<file path="src/rtl/fb_fill_engine.sv">
// fb_fill_engine: Avalon-MM burst master filling a clipped framebuffer rectangle, with vsync-aligned double-buffer swap
module fb_fill_engine #(
    parameter int ADDR_W = 32,
    parameter int DATA_W = 16,
    parameter int H_RES = 320,
    parameter int V_RES = 240,
    parameter logic [ADDR_W-1:0] BASE0 = 32'h0000_0000,
    parameter logic [ADDR_W-1:0] BASE1 = 32'h0002_5800,
    parameter int MAX_BURST = 8
) (
    input  logic                         clk,
    input  logic                         reset,
    input  logic                         start,
    input  logic [DATA_W-1:0]            color,
    input  logic [15:0]                  x0,
    input  logic [15:0]                  y0,
    input  logic [15:0]                  w,
    input  logic [15:0]                  h,
    input  logic                         swap_req,
    input  logic                         vsync,
    output logic                         busy,
    output logic                         done,
    output logic                         front_sel,
    output logic [ADDR_W-1:0]            m_address,
    output logic                         m_write,
    output logic [DATA_W-1:0]            m_writedata,
    output logic [DATA_W/8-1:0]          m_byteenable,
    output logic [$clog2(MAX_BURST):0]   m_burstcount,
    input  logic                         m_waitrequest
);
    localparam int BPP = DATA_W / 8;
    localparam int BCW = $clog2(MAX_BURST) + 1;

    typedef enum logic [1:0] {IDLE, ROW, BURST, DONE} state_t;
    state_t state, state_nx;

    logic [DATA_W-1:0] col;
    logic [ADDR_W-1:0] base, row_addr;
    logic [15:0] xr, yr, wc, hc, r, rem, w_clip, h_clip;
    logic [BCW-1:0] cnt, row_bc, nxt_bc;
    logic signed [16:0] xspan, yspan;
    logic pend, apply, front_nx, fill_ok, last, more_rows;

    function automatic logic [BCW-1:0] bc_of(input logic [15:0] n);
        return (n >= 16'(MAX_BURST)) ? BCW'(MAX_BURST) : BCW'(n);
    endfunction

    // signed spans so an origin beyond the edge yields a non-positive span
    assign xspan = $signed(17'(H_RES)) - $signed({1'b0, x0});
    assign yspan = $signed(17'(V_RES)) - $signed({1'b0, y0});
    assign w_clip = ($signed({1'b0, w}) < xspan) ? w : xspan[15:0];
    assign h_clip = ($signed({1'b0, h}) < yspan) ? h : yspan[15:0];
    assign fill_ok = !(xspan <= 17'sd0 || yspan <= 17'sd0 || w == 16'd0 || h == 16'd0);
    assign apply = vsync && (pend || swap_req) && state == IDLE;
    assign front_nx = front_sel ^ apply;
    assign last = state == BURST && !m_waitrequest && cnt == BCW'(1);
    assign more_rows = ({1'b0, r} + 17'd1) < {1'b0, hc};
    assign row_bc = bc_of(wc);
    assign nxt_bc = bc_of(rem);
    assign row_addr = base + ((ADDR_W'(yr) + ADDR_W'(r)) * ADDR_W'(H_RES) + ADDR_W'(xr)) * ADDR_W'(BPP);
    assign m_writedata = col;
    assign m_byteenable = '1;

    // state register
    always_ff @(posedge clk or posedge reset) begin
        if (reset) state <= IDLE;
        else state <= state_nx;
    end

    // next-state: bursts chain within a row, one ROW cycle between rows
    always_comb begin
        state_nx = state == IDLE  ? (start ? (fill_ok ? ROW : DONE) : IDLE) :
                   state == ROW   ? BURST :
                   state == BURST ? (!last ? BURST : rem != 16'd0 ? BURST : more_rows ? ROW : DONE) :
                                    IDLE;
    end

    // state-decoded outputs so reset clears them immediately
    always_comb begin
        busy = state == ROW || state == BURST;
        done = state == DONE;
        m_write = state == BURST;
    end

    // swap is pending until a vsync seen while idle; a same-cycle start sees the new front
    always_ff @(posedge clk or posedge reset) begin
        if (reset) begin
            front_sel <= 1'b0;
            pend <= 1'b0;
        end else begin
            front_sel <= front_nx;
            pend <= !apply && (pend || swap_req);
        end
    end

    // fill datapath: latch request, compute row start, advance bursts on accepted beats
    always_ff @(posedge clk or posedge reset) begin
        if (reset) begin
            col <= '0;
            base <= '0;
            xr <= '0;
            yr <= '0;
            wc <= '0;
            hc <= '0;
            r <= '0;
            rem <= '0;
            cnt <= '0;
            m_address <= '0;
            m_burstcount <= '0;
        end else begin
            if (state == IDLE && start) begin
                col <= color;
                base <= front_nx ? BASE0 : BASE1;
                xr <= x0;
                yr <= y0;
                wc <= w_clip;
                hc <= h_clip;
                r <= '0;
            end
            if (state == ROW) begin
                m_address <= row_addr;
                m_burstcount <= row_bc;
                cnt <= row_bc;
                rem <= wc - 16'(row_bc);
            end
            if (state == BURST && !m_waitrequest) begin
                cnt <= cnt - 1'b1;
                if (cnt == BCW'(1)) begin
                    if (rem != 16'd0) begin
                        m_address <= m_address + ADDR_W'(m_burstcount) * ADDR_W'(BPP);
                        m_burstcount <= nxt_bc;
                        cnt <= nxt_bc;
                        rem <= rem - 16'(nxt_bc);
                    end else begin
                        r <= r + 1'b1;
                    end
                end
            end
        end
    end
endmodule

</file>
<file path="config.mk">
export PLATFORM = ihp-sg13g2
export DESIGN_NAME = fb_fill_engine
export DESIGN_NICKNAME = d
export VERILOG_FILES = /design/src/rtl/fb_fill_engine.sv
export SDC_FILE = /design/constraint.sdc
export NUM_CORES = 1
export LEC_CHECK = 0
export ABC_AREA = 1
export BUFFER_PORTS_ARGS = -buffer_cell sg13g2_buf_2
export CAP_MARGIN = 10
export CELL_PAD_IN_SITES_DETAIL_PLACEMENT = 0
export CELL_PAD_IN_SITES_GLOBAL_PLACEMENT = 2
export CORE_MARGIN = 22
export CORE_UTILIZATION = 39
export DETAILED_ROUTE_END_ITERATION = 8
export PLACE_DENSITY = 0.9
export SETUP_SLACK_MARGIN = 0.2
export SLEW_MARGIN = 0
export SYNTH_ARGS = -nofsm -noshare
export SYNTH_HDL_FRONTEND = slang
export SYNTH_SLANG_ARGS = --single-unit
</file>
<file path="constraint.sdc">
create_clock -name clk -period 4.5 [get_ports clk]
set_clock_uncertainty 0.2 [all_clocks]
set_input_delay 0 -clock clk [delete_from_list [all_inputs] [get_ports clk]]
set_output_delay 0 -clock clk [all_outputs]
set_load 0.01 [all_outputs]
</file>
<file path="ihp-sg13g2_excerpts/config.mk">
# Some lines of ihp-sg13g2/config.mk
# A value set with ?= is a default, which the design's own settings replace.
export DONT_USE_CELLS += \
sg13g2_lgcp_1 \
sg13g2_sighold \
sg13g2_slgcp_1 \
sg13g2_dfrbp_2
export IO_PLACER_V ?= Metal2
export IO_PLACER_H ?= Metal3
export MIN_ROUTING_LAYER    ?= Metal2
export MAX_ROUTING_LAYER    ?= Metal5
</file>
<file path="ihp-sg13g2_excerpts/tech.lef">
# Some lines of ihp-sg13g2/lef/sg13g2_tech.lef
LAYER Metal1
  TYPE ROUTING ;
  DIRECTION HORIZONTAL ;
  PITCH 0.42 ;
  WIDTH 0.16 ;
END Metal1
LAYER Metal2
  TYPE ROUTING ;
  DIRECTION VERTICAL ;
  PITCH 0.48 ;
  WIDTH 0.20 ;
END Metal2
LAYER Metal3
  TYPE ROUTING ;
  DIRECTION HORIZONTAL ;
  PITCH 0.42 ;
  WIDTH 0.20 ;
END Metal3
LAYER Metal4
  TYPE ROUTING ;
  DIRECTION VERTICAL ;
  PITCH 0.48 ;
  WIDTH 0.20 ;
END Metal4
LAYER Metal5
  TYPE ROUTING ;
  DIRECTION HORIZONTAL ;
  PITCH 0.42 ;
  WIDTH 0.20 ;
END Metal5
# Some lines of ihp-sg13g2/lef/sg13g2_stdcell.lef
SITE CoreSite
  CLASS CORE ;
  SIZE 0.48 BY 3.78 ;
END CoreSite
</file>
<file path="ihp-sg13g2_excerpts/setRC.tcl">
# Some lines of ihp-sg13g2/setRC.tcl
# Resistance in kohm and capacitance in pF, per um of wire. Final timing uses extracted values instead.
set_layer_rc -layer Metal2 -resistance 2.53519E-03 -capacitance 1.69121E-04
set_layer_rc -layer Metal3 -resistance 1.54329E-03 -capacitance 1.82832E-04
set_layer_rc -layer Metal4 -resistance 6.31424E-04 -capacitance 1.66454E-04
set_layer_rc -layer Metal5 -resistance 6.84051E-04 -capacitance 8.57431E-05
set_wire_rc -signal -resistance 2.07259E-03 -capacitance 1.73072E-04
set_wire_rc -clock -resistance 2.48603E-03 -capacitance 1.44812E-04
</file>
<file path="ihp-sg13g2_excerpts/cells.lib">
/* Parts of the Liberty data used for synthesis and timing (excerpt, values as in the source).
   Cells: for some kinds of gate, the type with the most instances after synthesis of run 1. Some
   cells of the worst setup path after synthesis of run 1 are included. Delay tables are given for
   some arcs of that path, cut to the rows and columns near its slews and loads. Other cells,
   attributes and tables are omitted. */
/* ihp-sg13g2/lib/sg13g2_stdcell_typ_1p20V_25C.lib */
library (sg13g2_stdcell_typ_1p20V_25C) {
  delay_model : table_lookup;
  capacitive_load_unit (1,pf);
  leakage_power_unit : "1pW";
  time_unit : "1ns";
  voltage_unit : "1V";
  input_threshold_pct_fall : 50;
  input_threshold_pct_rise : 50;
  nom_temperature : 25;
  nom_voltage : 1.2;
  output_threshold_pct_fall : 50;
  output_threshold_pct_rise : 50;
  slew_lower_threshold_pct_fall : 20;
  slew_lower_threshold_pct_rise : 20;
  slew_upper_threshold_pct_fall : 80;
  slew_upper_threshold_pct_rise : 80;
  operating_conditions (sg13g2_stdcell_typ_1p20V_25C) {
    process : 1;
    temperature : 25;
    voltage : 1.2;
  }
  lu_table_template (TIMING_DELAY_7x7ds1) {
    variable_1 : input_net_transition;
    variable_2 : total_output_net_capacitance;
  }
  cell (sg13g2_buf_8) {
    area : 23.5872;
    pin (X) {
      direction : "output";
      function : "A";
      timing () {
        related_pin : "A";
        timing_sense : positive_unate;
        timing_type : combinational;
        cell_rise (TIMING_DELAY_7x7ds1) {
          index_1 ("0.0186, 0.0966, 0.174");
          index_2 ("0.001, 0.1872");
          values ( \
            "0.0558704, 0.128711", \
            "0.0936785, 0.167695", \
            "0.118276, 0.194256" \
          );
        }
      }
    }
    pin (A) {
      direction : "input";
      capacitance : 0.00856578;
    }
  }
  cell (sg13g2_dfrbpq_1) {
    area : 48.9888;
    pin (Q) {
      direction : "output";
      function : "IQ";
      timing () {
        related_pin : "CLK";
        timing_sense : non_unate;
        timing_type : rising_edge;
        cell_rise (TIMING_DELAY_7x7ds1) {
          index_1 ("0.0186, 0.0966");
          index_2 ("0.001, 0.0234");
          values ( \
            "0.156312, 0.221556", \
            "0.193883, 0.259702" \
          );
        }
      }
    }
    pin (CLK) {
      direction : "input";
      capacitance : 0.00276968;
    }
    pin (D) {
      direction : "input";
      capacitance : 0.00141962;
    }
    pin (RESET_B) {
      direction : "input";
      capacitance : 0.00508666;
    }
    ff (IQ,IQN) {
      clear : "RESET_B'";
      clocked_on : "CLK";
      next_state : "D";
    }
  }
  cell (sg13g2_inv_1) {
    area : 5.4432;
    cell_leakage_power : 63.0032;
    pin (Y) {
      direction : "output";
      function : "!(A)";
    }
    pin (A) {
      direction : "input";
      capacitance : 0.00286745;
    }
  }
  cell (sg13g2_nand2_1) {
    area : 7.2576;
    cell_leakage_power : 81.2456;
    pin (Y) {
      direction : "output";
      function : "!(A*B)";
    }
    pin (A) {
      direction : "input";
      capacitance : 0.00288593;
    }
    pin (B) {
      direction : "input";
      capacitance : 0.00297812;
    }
  }
  cell (sg13g2_nand2_2) {
    area : 10.8864;
    pin (Y) {
      direction : "output";
      function : "!(A*B)";
      timing () {
        related_pin : "A";
        timing_sense : negative_unate;
        timing_type : combinational;
        cell_fall (TIMING_DELAY_7x7ds1) {
          index_1 ("0.0186, 0.0966, 0.174");
          index_2 ("0.001, 0.0468");
          values ( \
            "0.027759, 0.128487", \
            "0.0486642, 0.169885", \
            "0.0604594, 0.205843" \
          );
        }
      }
    }
    pin (A) {
      direction : "input";
      capacitance : 0.00559162;
    }
    pin (B) {
      direction : "input";
      capacitance : 0.00571313;
    }
  }
  cell (sg13g2_nand3_1) {
    area : 9.072;
    pin (Y) {
      direction : "output";
      function : "!(A*B*C)";
      timing () {
        related_pin : "A";
        timing_sense : negative_unate;
        timing_type : combinational;
        cell_fall (TIMING_DELAY_7x7ds1) {
          index_1 ("0.0186, 0.0966");
          index_2 ("0.001, 0.0234");
          values ( \
            "0.0439296, 0.180243", \
            "0.0694206, 0.217081" \
          );
        }
      }
    }
    pin (A) {
      direction : "input";
      capacitance : 0.00287977;
    }
    pin (B) {
      direction : "input";
      capacitance : 0.00300949;
    }
    pin (C) {
      direction : "input";
      capacitance : 0.00297917;
    }
  }
  cell (sg13g2_nor2_1) {
    area : 7.2576;
    cell_leakage_power : 82.9235;
    pin (Y) {
      direction : "output";
      function : "!(A+B)";
    }
    pin (A) {
      direction : "input";
      capacitance : 0.00304068;
    }
    pin (B) {
      direction : "input";
      capacitance : 0.00291906;
    }
  }
  cell (sg13g2_nor3_2) {
    area : 16.3296;
    pin (Y) {
      direction : "output";
      function : "!(A+B+C)";
      timing () {
        related_pin : "C";
        timing_sense : negative_unate;
        timing_type : combinational;
        cell_rise (TIMING_DELAY_7x7ds1) {
          index_1 ("0.0966, 0.174");
          index_2 ("0.001, 0.0468");
          values ( \
            "0.0695274, 0.282839", \
            "0.0837911, 0.313448" \
          );
        }
      }
    }
    pin (A) {
      direction : "input";
      capacitance : 0.00575969;
    }
    pin (B) {
      direction : "input";
      capacitance : 0.0057518;
    }
    pin (C) {
      direction : "input";
      capacitance : 0.00557185;
    }
  }
  cell (sg13g2_o21ai_1) {
    area : 9.072;
    cell_leakage_power : 126.64;
    pin (Y) {
      direction : "output";
      function : "!((A1+A2)*B1)";
      timing () {
        related_pin : "A1";
        timing_sense : negative_unate;
        timing_type : combinational;
        cell_rise (TIMING_DELAY_7x7ds1) {
          index_1 ("0.0186, 0.0966");
          index_2 ("0.001, 0.0234");
          values ( \
            "0.0668415, 0.223627", \
            "0.0953483, 0.256032" \
          );
        }
      }
    }
    pin (A1) {
      direction : "input";
      capacitance : 0.00337155;
    }
    pin (A2) {
      direction : "input";
      capacitance : 0.0033406;
    }
    pin (B1) {
      direction : "input";
      capacitance : 0.00320963;
    }
  }
  cell (sg13g2_xnor2_1) {
    area : 14.5152;
    pin (Y) {
      direction : "output";
      function : "!(A^B)";
      timing () {
        related_pin : "B";
        timing_sense : non_unate;
        timing_type : combinational;
        cell_rise (TIMING_DELAY_7x7ds1) {
          index_1 ("0.0186, 0.0966");
          index_2 ("0.001, 0.0234");
          values ( \
            "0.04714, 0.18021", \
            "0.0754391, 0.216223" \
          );
        }
      }
    }
    pin (A) {
      direction : "input";
      capacitance : 0.00562179;
    }
    pin (B) {
      direction : "input";
      capacitance : 0.00508831;
    }
  }
}
</file>
# The excerpt's cells in the synthesized netlist of run 1
[synth_cell_usage]
columns = ["cell_type", "n", "area_um2"]
rows = [
  ["nand2_1", 306, 2220.8],
  ["inv_1", 280, 1524.1],
  ["o21ai_1", 163, 1478.7],
  ["nor2_1", 162, 1175.7],
  ["dfrbpq_1", 157, 7691.2],
  ["nand3_1", 107, 970.7],
  ["xnor2_1", 83, 1204.8],
  ["nand2_2", 28, 304.8],
  ["nor3_2", 2, 32.7],
  ["buf_8", 1, 23.6],
  ["other types (20)", 334, 3474.9],
  ["total", 1623, 20102.1],
]

# Cell delays on the worst setup path before layout of run 1
# No wires, ideal clock.
[synth_path_start]
kind = "flip-flop to flip-flop"
launch_clk_at_ns = 0.0000
[synth_arcs]
columns = ["cell_type", "arc", "edges", "input_transition_ns", "fanout", "load_cap_pF", "cell_delay_ns", "t_out_ns"]
rows = [
  ["dfrbpq_1", "CLK -> Q", "rise -> rise", 0.0000, 1, 0.0087, 0.1698, 0.1698],
  ["buf_8", "A -> X", "rise -> rise", 0.0467, 7, 0.0287, 0.0804, 0.2502],
  ["nand2_2", "B -> Y", "rise -> fall", 0.0290, 2, 0.0088, 0.0541, 0.3043],
  ["o21ai_1", "A1 -> Y", "fall -> rise", 0.0473, 1, 0.0057, 0.1104, 0.4147],
  ["nand2_2", "A -> Y", "rise -> fall", 0.0941, 2, 0.0084, 0.0674, 0.4820],
  ["nand2_2", "A -> Y", "fall -> rise", 0.0503, 2, 0.0058, 0.0360, 0.5181],
  ["nand3_1", "A -> Y", "rise -> fall", 0.0282, 3, 0.0139, 0.1262, 0.6443],
  ["nand2_2", "A -> Y", "fall -> rise", 0.1368, 2, 0.0058, 0.0545, 0.6988],
  ["nand3_1", "A -> Y", "rise -> fall", 0.0438, 3, 0.0113, 0.1163, 0.8151],
  ["nand2_2", "A -> Y", "fall -> rise", 0.1179, 2, 0.0058, 0.0517, 0.8668],
  ["nand2_1", "A -> Y", "rise -> fall", 0.0409, 1, 0.0028, 0.0448, 0.9117],
  ["nand2_1", "A -> Y", "fall -> rise", 0.0331, 2, 0.0060, 0.0419, 0.9536],
  ["[... 5 more ...]", "--", "--", "--", "--", "--", "--", "--"],
  ["xnor2_1", "B -> Y", "rise -> rise", 0.0482, 2, 0.0118, 0.1233, 1.6121],
  ["nand2_2", "B -> Y", "rise -> fall", 0.1288, 2, 0.0083, 0.0822, 1.6943],
  ["nand2_2", "A -> Y", "fall -> rise", 0.0488, 2, 0.0058, 0.0356, 1.7299],
  ["nand3_1", "A -> Y", "rise -> fall", 0.0335, 4, 0.0161, 0.1424, 1.8723],
  ["nor3_2", "C -> Y", "fall -> rise", 0.1548, 3, 0.0143, 0.1456, 2.0179],
  ["nand2_2", "A -> Y", "rise -> fall", 0.1411, 3, 0.0114, 0.0860, 2.1039],
  ["nor2_2", "B -> Y", "fall -> rise", 0.0657, 3, 0.0119, 0.0806, 2.1845],
  ["xor2_1", "A -> X", "rise -> rise", 0.0756, 4, 0.0123, 0.1662, 2.3507],
  ["nand4_1", "B -> Y", "rise -> fall", 0.1312, 2, 0.0058, 0.1455, 2.4962],
  ["nand2_1", "A -> Y", "fall -> rise", 0.1143, 1, 0.0029, 0.0539, 2.5501],
  ["nand2_1", "A -> Y", "rise -> fall", 0.0415, 1, 0.0028, 0.0450, 2.5952],
  ["nand2_1", "A -> Y", "fall -> rise", 0.0339, 1, 0.0014, 0.0281, 2.6232],
]
[synth_capture]
arrival_time_ns = 2.6232
required_time_ns = 4.1819
setup_slack_ns = 1.5586

==> metrics.md, run 1 <==
| Metric | Value |
|---|---|
| Status | complete, but fails checks |
| Failing checks | max-fanout violations |
| Mapped Area | 20100 um2 |
| I/O pin cnt | 144 |
| Full die area | 73500 um2 |
| Tapcell count | 0 |
| Final worst slack | 552 ps |
| Gpl congestion | 0.564 |
| Total global-route track usage | 8.52% |
| Maximum vdd drop | 24100 uV |
| Reg-to-Reg Start | r[1] |
| Largest net degree at the start of global routing | 17 |
| DRC | 0 |
| WL/cell | 23.7 um |
| Initial Utilization | 39.8% |
| Int Power | 5260 uW |
| CTS tree | built |
| Commonest cells in the synthesized netlist | nand2_1 (306), inv_1 (280), o21ai_1 (163) |
| First-pass GRT wire length | 74300 um |
| Routed Antenna Nets | 0 |
| Placed insts | 1797 |
| Reg clk slew, reported paths | 30 ps |
| Metal3 Wirelength | 22000 um |
| Worst R2R End | m_address[26] |
| Worst-Margin Slew | 447 ps |
| Yosys reg bits | 157 |
| Diode count | 0 |
| Cells on worst reg2reg path | 29 |
| Fin cells | 1982 |
| Max-slew violation count | 0 |
| 1st-pass router iterations | 5 |
| Worst hold margin | 32.0 ps |
| Initial antenna violation count | 0 |
| Tmin final | 3950 ps |
| Share of cells above drive strength 1 | 11.6% |
| CTS sink count | 157 |
| Hold buffer count at CTS | 133 |
| Startpoint Class | input pin |
| Area grow syn2layout | 25.8% |
| Vias | 11200 |
| Metal4 routed WL | 701 um |
| CP dominant cell by count | inv_1 |
| Psw | 2920 uW |
| Die width | 271 um |
| Static Leak | 1.73 uW |
| Clock power frac | 19.1% |
| Setup bufs post-CTS | 0 |
| Yosys top cell area share | 38.3% |
| Seq/Total Area, Yosys | 38.3% |
| Fin util | 50.1% |
| Worst hold endpoint | yr[6] |
| CTS resizes | 0 |
| Slowest cell on the critical path | dlygate4sd3_1 |
| I/O Buffers | 141 |
| Gate Count Post-Synth | 1623 |
| Clock Latency Late Sink | 380 ps |
| WL final | 47000 um |
| Final setup viols | 0 |
| Hold depth | 4 |
| Switching part of the total power | 35.7% |
| Fin. Hold Viols | 0 |
| Crit. End Element | flop |
| Core Box Area | 50500 um2 |
| RSZ-0062 raised after global routing | no |
| Worst R2R Setup Slack | 1120 ps |
| Most used DFF post-synth | dfrbpq_1 |
| Critical Path RT | 4550 ps |
| Max cap viols | 0 |
| Yosys top cell by area | dfrbpq_1 |
| Worst slack, placed | 1100 ps |
| Pins over their fanout limit | 1 |
| Clock buffer count from CTS | 49 |
| Max incr delay on CP | 390 ps |
| Yosys warns | 1 |
| Top cells by area, synth | dfrbpq_1 (38%), nand2_1 (11%), inv_1 (7.6%) |
| Die Span Y | 271 um |
| DRT iter0 DRCs | 409 |
| Vias in the first global route | 11700 |
| Max Root-Sink Buffers | 3 |
| Hold_sp | y0[6] |
| Metal2 wire length | 24300 um |
| Slew HR | 82.2% |
| Final Cycle Share | 87.7% |
| Hold Path Class | in2reg |
| Via density | 5.64 |
| CP Class | in2reg |
| Setup TNS Final | 0 ps |
| FMAX | 253 MHz |
| Count leader, synth | nand2_1 |
| CP Max Fanout | 8 |
| Row count | 59 |
| Mean Syn Cell Area | 12.4 um2 |
| CTS root buf | buf_8 |
| PwrDens | 323 nW/um2 |
| Combinational group share of total power | 44.7% |
| Grt ovf | 0 |
| Fill cell count | 3025 |
| Count of different cell masters after synthesis | 30 |
| NumNets Final | 2067 |
| Worst Path Arrival | 4000 ps |
| Hpwl dp | 35900 um |
| # H-tree levels | 5 |
| Seq pwr share | 36.2% |
cells in the final DEF (no fill, tap or decap), types with 8 or more instances in the layout:
cell type and count:
a21o_1 8, a21oi_1 93, a22oi_1 39, buf_1 70, buf_16 16, buf_2 141, buf_8 33, dfrbpq_1 157
dlygate4sd3_1 133, inv_1 283, mux2_1 22, nand2_1 306, nand2_2 28, nand2b_1 30, nand3_1 107, nand3b_1 8
nand4_1 9, nor2_1 162, nor2b_1 18, nor3_1 20, nor4_1 18, o21ai_1 163, xnor2_1 83, xor2_1 16
worst max-delay path by stage:
stage / startpoint / to / slack, ps / cells past startpoint
after floorplan: reset / base[14] / 1420 / 1
after global placement: r[1] / m_address[26] / 1170 / 29
after detailed placement: r[1] / m_address[26] / 1100 / 29
after CTS: x0[2] / wc[7] / 610 / 29
after global routing: x0[2] / wc[7] / 210 / 29
final: x0[2] / wc[7] / 550 / 29
logic make-up after synthesis:
group / Yosys count / share of synthesized area [%]
other: 1 / 0.0361
DFF: 157 / 38.3
muxes: 22 / 1.99
AOI/OAI and AO/OA: 308 / 14.5
buffers and inverters: 319 / 9.07
and+or+nand+nor: 717 / 29.0
xor gates and xnor gates: 99 / 7.15
sequential cells by signal, indices dropped and copies added, names as in the netlist:
name          flops
rem              16
base              1
state             2
r                16
pend              1
hc               16
m_burstcount      4
cnt               4
m_writedata      16
xr               16
m_address        32
wc               16
front_sel         1
yr               16
power groups by stage:
stage / Sequential (uW) / Combinational [uW] / Clock (uW)
2_1_floorplan: 2940 / 2710 / 0
3_3_place_gp: 2970 / 3470 / 0
3_5_place_dp: 2980 / 3520 / 0
4_1_cts: 2970 / 3670 / 1580
5_1_grt: 3020 / 4170 / 1640
6_report: 2960 / 3660 / 1560
area by class of cell:
type | count | area (um2) | area share [%]
flip-flops and latches | 157 | 7690 | 30.4
clock buffers | 49 | 1500 | 5.95
tie cells | 2 | 14.5 | 0.0574
clock inverters | 3 | 16.3 | 0.0645
inverters | 281 | 1530 | 6.05
repair buffers | 344 | 3960 | 15.6
multi-input cells | 1146 | 10600 | 41.8
critical path: cells and delay by family:
| kind | cells | cell delay (ps) |
|---|---|---|
| buffers and inverters | 13 | 2170 |
| AO/OA/AOI/OAI | 4 | 290 |
| AND/OR/NAND/NOR | 12 | 1550 |
through the flow:
step | cell area, um2 | total power, uW
after global placement | 21600 | 6440
after detailed placement | 21600 | 6490
after floorplan | 20100 | 5650
after CTS | 25300 | 8210
final | 25300 | 8180
after global routing | 25300 | 8840
layer usage:
metal   GRT usage, %  share of wire (%)
Metal5             0                  0
Metal4             0                1.5
Metal3          14.3                 47
Metal2          20.4                 52
No activity file was read; power rests on OpenSTA's default activity.
==> run 2, diff against run 1 <==
--- a/config.mk
+++ b/config.mk
@@ -15,2 +15,3 @@
 export DETAILED_ROUTE_END_ITERATION = 8
+export GPL_TIMING_DRIVEN = 0
 export PLACE_DENSITY = 0.9
--- a/constraint.sdc
+++ b/constraint.sdc
@@ -4,2 +4,2 @@
 set_output_delay 0 -clock clk [all_outputs]
-set_load 0.01 [all_outputs]
+set_load 0.02 [all_outputs]
==> run 2 against run 1 <==
Effect of this change: the run still ends with max-fanout violations unresolved; hold slack worse by 0.75 ps; non-clock buffer count increased by 8; utilization is 0.18 points lower; wire length up 12%; sequential share of layout area grew 0.11 points; die area did not move; critical path type unchanged; largest cell class unchanged; highest routed layer is now Metal5.
==> metrics.md, run 2 (synthesized netlist as in run 1, its figures left out) <==
| Metric | Value |
|---|---|
| Status | complete, but fails checks |
| Failing checks | max-fanout violations |
| Routed Antenna Nets | 0 (unchanged) |
| Hpwl dp | 40800 um (+13%) |
| Tapcell count | 0 (unchanged) |
| Final Cycle Share | 86.7% (-0.99 points) |
| Full die area | 73500 um2 (unchanged) |
| CTS root buf | buf_8 |
| Initial antenna violation count | 0 (unchanged) |
| FMAX | 256 MHz (+1.1%) |
| Commonest cells after routing, fill and taps aside | nand2_1 (306), inv_1 (283), o21ai_1 (163), nor2_1 (162), dfrbpq_1 (157) |
| Total global-route track usage | 9.52% (+0.99 points) |
| Slowest cell on the critical path | dlygate4sd3_1 |
| Cells on worst reg2reg path | 29 (unchanged) |
| Reg-to-Reg Start | r[1] |
| I/O pin cnt | 144 (unchanged) |
| WL final | 52600 um (+12%) |
| Gpl congestion | 0.560 (-0.60%) |
| Crit. End Element | flop |
| Startpoint Class | input pin |
| Initial Utilization | 39.8% (unchanged) |
| Worst R2R End | m_address[26] |
| Biggest register | m_address |
| Critical Path RT | 4550 ps (about the same) |
| Pins over their fanout limit | 1 (unchanged) |
| Die width | 271 um (unchanged) |
| Slew HR | 75.6% (-6.6 points) |
| Core Box Area | 50500 um2 (unchanged) |
| Grt ovf | 0 (unchanged) |
| Area grow syn2layout | 25.4% |
| Max cap viols | 0 (unchanged) |
| CTS sink count | 157 (unchanged) |
| Diode count | 0 (unchanged) |
| Fin util | 49.9% (-0.18 points) |
| Hold_sp | y0[7] |
| Clock Latency Late Sink | 380 ps (about the same) |
| Final setup viols | 0 (unchanged) |
| NumNets Final | 2075 (+0.39%) |
| Largest register FFs | 32 (unchanged) |
| CTS resizes | 0 (unchanged) |
| First-pass GRT wire length | 80500 um (+8.4%) |
| Max Root-Sink Buffers | 3 (unchanged) |
| CP Max Fanout | 6 (-2) |
| Tmin final | 3900 ps (-44.4 ps) |
| Clock buffer count from CTS | 49 (unchanged) |
| Worst Path Arrival | 3960 ps (-40 ps) |
| Power Total | 8310 uW (+1.5%) |
| Worst hold margin | 31.2 ps (-0.754 ps) |
| DRC | 0 (unchanged) |
| Vias | 11600 (+3.2%) |
| I/O Buffers | 141 (unchanged) |
| Vias in the first global route | 11700 (+0.017%) |
| Worst hold endpoint | yr[7] |
| Fin. Hold Viols | 0 (unchanged) |
| Static Leak | 1.73 uW (about the same) |
| Fill cell count | 3027 (+0.066%) |
| Worst R2R Setup Slack | 1010 ps (-110 ps) |
| PwrDens | 329 nW/um2 (+1.8%) |
| Worst-Margin Slew | 612 ps (+166 ps) |
| RSZ-0062 raised after global routing | no |
| Reg clk slew, reported paths | 30 ps (about the same) |
| Share of cells above drive strength 1 | 11.6% (about the same) |
| 1st-pass router iterations | 5 (unchanged) |
| Max-slew violation count | 0 (unchanged) |
| DRT iter0 DRCs | 554 (+35%) |
| CTS tree | built |
| Die Span Y | 271 um (unchanged) |
| CP dominant cell by count | inv_1 |
| Hold depth | 3 (-1) |
| Row count | 59 (unchanged) |
| # H-tree levels | 5 (unchanged) |
| Setup TNS Final | 0 ps (unchanged) |
| CP Class | in2reg |
| Hold Path Class | in2reg |
| Commonest non-fill, non-tap cell in the layout | nand2_1 |
| WL/cell | 26.4 um (+12%) |
| Largest net degree at the start of global routing | 17 (unchanged) |
| Maximum vdd drop | 21900 uV (-9.1%) |
| Max incr delay on CP | 400 ps (about the same) |
| Via density | 5.80 (+2.8%) |
run 2: cell count changes in the layout (fill, tap and decap cells not counted):
cell | previous run | this run
buf_8 | 33 | 34
buf_1 | 70 | 95
dlygate4sd3_1 | 133 | 115
run 2: layer usage:
layer   GRT usage [%]  vias to the layer above  routed length [um]  part of all wire [%]
Metal1              -                     6057                   -                     -
Metal2           22.3                     5256               26100                    50
Metal3           16.1                      235               24700                    47
Metal4          0.301                        2                1790                   3.4
Metal5              0                        -                  11                 0.021
run 2: how the worst max path moves through the flow:
stage          start       endpoint  slack [ps]  cells after the start
3_5_place_dp    r[1]  m_address[26]        1010                     29
2_1_floorplan  reset       base[14]        1420                      1
5_1_grt        x0[2]          wc[2]         300                     29
3_3_place_gp   reset          r[13]         170                      2
6_report       x0[2]          wc[2]         600                     29
4_1_cts        x0[2]          wc[2]         710                     29
run 2: per-stage QoR:
| stage | instance area, um2 | std cells | setup slack [ps] |
|---|---|---|---|
| after CTS | 25200 | 1990 | 705 |
| after detailed placement | 21800 | 1823 | 1010 |
| after global routing | 25200 | 1990 | 303 |
| after global placement | 21400 | 1765 | 174 |
| final | 25200 | 1990 | 596 |
| after floorplan | 20100 | 1624 | 1420 |
run 2: cell type report:
type	count	area [um2]	area share (%)
multi-input combinational	1146	10600	42.0
sequential	157	7690	30.5
timing repair buffer	314	3580	14.2
inverter	281	1530	6.07
clock buffer	49	1500	5.97
buffer	38	292	1.16
clock inverter	3	16.3	0.0648
tie	2	14.5	0.0576
run 2: what timing repair did:
item                      CTS  global route
setup buffers               0             0
hold endpoints to repair   90             0
hold buffers              115             0
run 2: worst max-delay path: cells and delay by family:
family                 cells  cell delay [ps]
and+or+nand+nor           12             1490
AOI/OAI and AO/OA          4              310
buffers and inverters     13             2180
run 2: where the power goes:
part / switching (uW) / total, uW / internal (uW)
Sequential: 294 / 2970 / 2680
Clock: 502 / 1560 / 1060
Combinational: 2280 / 3770 / 1490
==> run 3, diff against run 2 <==
HOLD_SLACK_MARGIN = 0.05   (was not set)
PLACE_DENSITY = not set   (was 0.9)
PLACE_DENSITY_LB_ADDON = 0.1   (was not set)
clock period = 4.9 ns   (was 4.5 ns; I/O delays follow)
==> run 3 against run 2 <==
Effect of this change: clock-buffer cell count unchanged; register-to-register slack improved by 390 ps; first-iteration DRC count down 11%; the flow still finishes with violations (max-fanout violations); utilization rose by 1.1 points; final area rose by 2.2%; highest routed layer is now Metal4.
==> metrics.md, run 3 (synthesized netlist as in run 1, its figures left out) <==
| Metric | Value |
|---|---|
| Slowest cell on the critical path | dlygate4sd3_1 |
| DRC | 0 (unchanged) |
| Core Box Area | 50500 um2 (unchanged) |
| Vias | 11500 (-0.13%) |
| Critical Path RT | 4950 ps (+400 ps) |
| Max-slew violation count | 0 (unchanged) |
| PwrDens | 298 nW/um2 (-9.6%) |
| Hold Path Class | in2reg |
| Power Total | 7670 uW (-7.6%) |
| CP Class | in2reg |
| CTS resizes | 0 (unchanged) |
| Final Cycle Share | 87.4% |
| Worst hold margin | 70.4 ps (+39.2 ps) |
| Final instance area | 25800 um2 (+2.2%) |
| Share of cells above drive strength 1 | 11.4% (-0.20 points) |
| First-pass GRT wire length | 82100 um (+2.0%) |
| Hpwl dp | 42300 um (+3.7%) |
| CTS tree | built |
| Row count | 59 (unchanged) |
| Maximum vdd drop | 18900 uV (-14%) |
| Full die area | 73500 um2 (unchanged) |
| Largest register FFs | 32 (unchanged) |
| CP Max Fanout | 6 (unchanged) |
| Area grow syn2layout | 28.2% |
| RSZ-0062 raised after global routing | no |
| Reg-to-Reg Start | r[1] |
| Worst R2R End | m_address[26] |
| I/O pin cnt | 144 (unchanged) |
| DRT iter0 DRCs | 495 (-11%) |
| Reg clk slew, reported paths | 30 ps (about the same) |
| Hold_sp | x0[13] |
| Max Root-Sink Buffers | 3 (unchanged) |
| Pins over their fanout limit | 1 (unchanged) |
| Combinational group share of total power | 45.7% (+0.3 points) |
| Failing checks | max-fanout violations |
| FMAX | 233 MHz |
| Final setup viols | 0 (unchanged) |
| Grt ovf | 0 (unchanged) |
| Die width | 271 um (unchanged) |
| Crit. End Element | flop |
| Total global-route track usage | 9.75% (+0.24 points) |
| Die Span Y | 271 um (unchanged) |
| Hold depth | 4 (+1) |
| CTS root buf | buf_8 |
| Placed insts | 1824 (+0.055%) |
| Initial antenna violation count | 0 (unchanged) |
| Setup TNS Final | 0 ps (unchanged) |
| Int Power | 4820 uW (-7.7%) |
| Slew HR | 79.5% (+3.9 points) |
| Cells on worst reg2reg path | 29 (unchanged) |
| 1st-pass router iterations | 5 (unchanged) |
| Worst Path Arrival | 4340 ps (+380 ps) |
| Commonest cells after routing, fill and taps aside | nand2_1 (306), inv_1 (283), o21ai_1 (163), nor2_1 (162), dfrbpq_1 (157) |
| # H-tree levels | 5 (unchanged) |
| NumNets Final | 2110 (+1.7%) |
| WL final | 54000 um (+2.6%) |
| Psw | 2850 uW (-7.5%) |
| Gpl congestion | 0.557 (-0.61%) |
| Max cap viols | 0 (unchanged) |
| Clock Latency Late Sink | 370 ps (about the same) |
| Initial Utilization | 39.8% (unchanged) |
| Clock power frac | 18.8% (about the same) |
| Switching part of the total power | 37.1% (+0.052 points) |
| Startpoint Class | input pin |
| DP Area | 21800 um2 (about the same) |
| Diode count | 0 (unchanged) |
| Largest net degree at the start of global routing | 17 (unchanged) |
| WL/cell | 26.7 um (+0.87%) |
| Worst-Margin Slew | 514 ps (-98.9 ps) |
| Seq pwr share | 35.5% (-0.3 points) |
| Worst R2R Setup Slack | 1400 ps (+390 ps) |
| CTS sink count | 157 (unchanged) |
| I/O Buffers | 141 (unchanged) |
| Commonest non-fill, non-tap cell in the layout | nand2_1 |
| Static Leak | 1.70 uW (-2.0%) |
| Status | complete, but fails checks |
| Tmin final | 4280 ps |
| Via density | 5.70 (-1.9%) |
| Clock buffer count from CTS | 49 (unchanged) |
| Biggest register | m_address |
| Routed Antenna Nets | 0 (unchanged) |
| Fin. Hold Viols | 0 (unchanged) |
| Tapcell count | 0 (unchanged) |
| Max incr delay on CP | 390 ps (about the same) |
| Fin cells | 2025 (+1.8%) |
| CP dominant cell by count | inv_1 |
| Worst hold endpoint | xr[13] |
| Vias in the first global route | 12000 (+2.8%) |
==> run 3: changes by cell type in the layout (fill, tap and decap cells not counted), sizes merged <==
cell,previous run,this run
buf,286,287
dlygate4sd3,115,149
==> run 3: how the worst max path moves through the flow <==
stage                          to  slack (ps)   from  cells past startpoint
floorplan                base[14]        1820  reset                      1
global placement           yr[11]         570  reset                      2
detailed placement  m_address[26]        1360   r[1]                     29
CTS                         wc[7]         710  x0[2]                     30
global route                wc[7]         220  x0[2]                     30
finish                      wc[7]         620  x0[2]                     30
==> run 3: stage by stage <==
stage	util [%]	setup WS [ps]
3_5_place_dp	43.2	1360
3_3_place_gp	42.3	573
6_report	51.0	616
2_1_floorplan	-	1820
5_1_grt	51.0	218
4_1_cts	51.0	709
==> run 3: worst max-delay path, delay by kind of cell <==
| kind | cells | cell delay [ps] |
|---|---|---|
| AO/OA/AOI/OAI | 4 | 310 |
| AND/OR/NAND/NOR | 12 | 1470 |
| buffers and inverters | 14 | 2550 |
==> run 3: power groups by stage <==
stage	Clock (uW)	Sequential (uW)	Combinational (uW)
after floorplan	0	2760	2500
after global placement	0	2760	3320
after detailed placement	0	2740	3400
after CTS	1450	2730	3520
after global routing	1510	2780	3980
final	1440	2730	3500
==> run 3: layout make-up <==
cell class,instances,area [um2]
Fill cell,3052,24800
Tie cell,2,14.5
Inverter,281,1530
Multi-Input combinational cell,1146,10600
Timing Repair Buffer,349,4140
Clock buffer,49,1500
Sequential cell,157,7690
Buffer,38,292
Clock inverter,3,16.3
==> run 3: what timing repair did <==
action / in CTS / in global routing
setup buffers: 0 / 0
hold endpoints to repair: 92 / 0
hold buffers: 149 / 0
==> run 3: routing by layer <==
| metal | track usage, % | wire length [um] |
|---|---|---|
| Metal5 | 0 | 0 |
| Metal2 | 22.4 | 26900 |
| Metal3 | 17.0 | 26000 |
| Metal4 | 0.130 | 1120 |
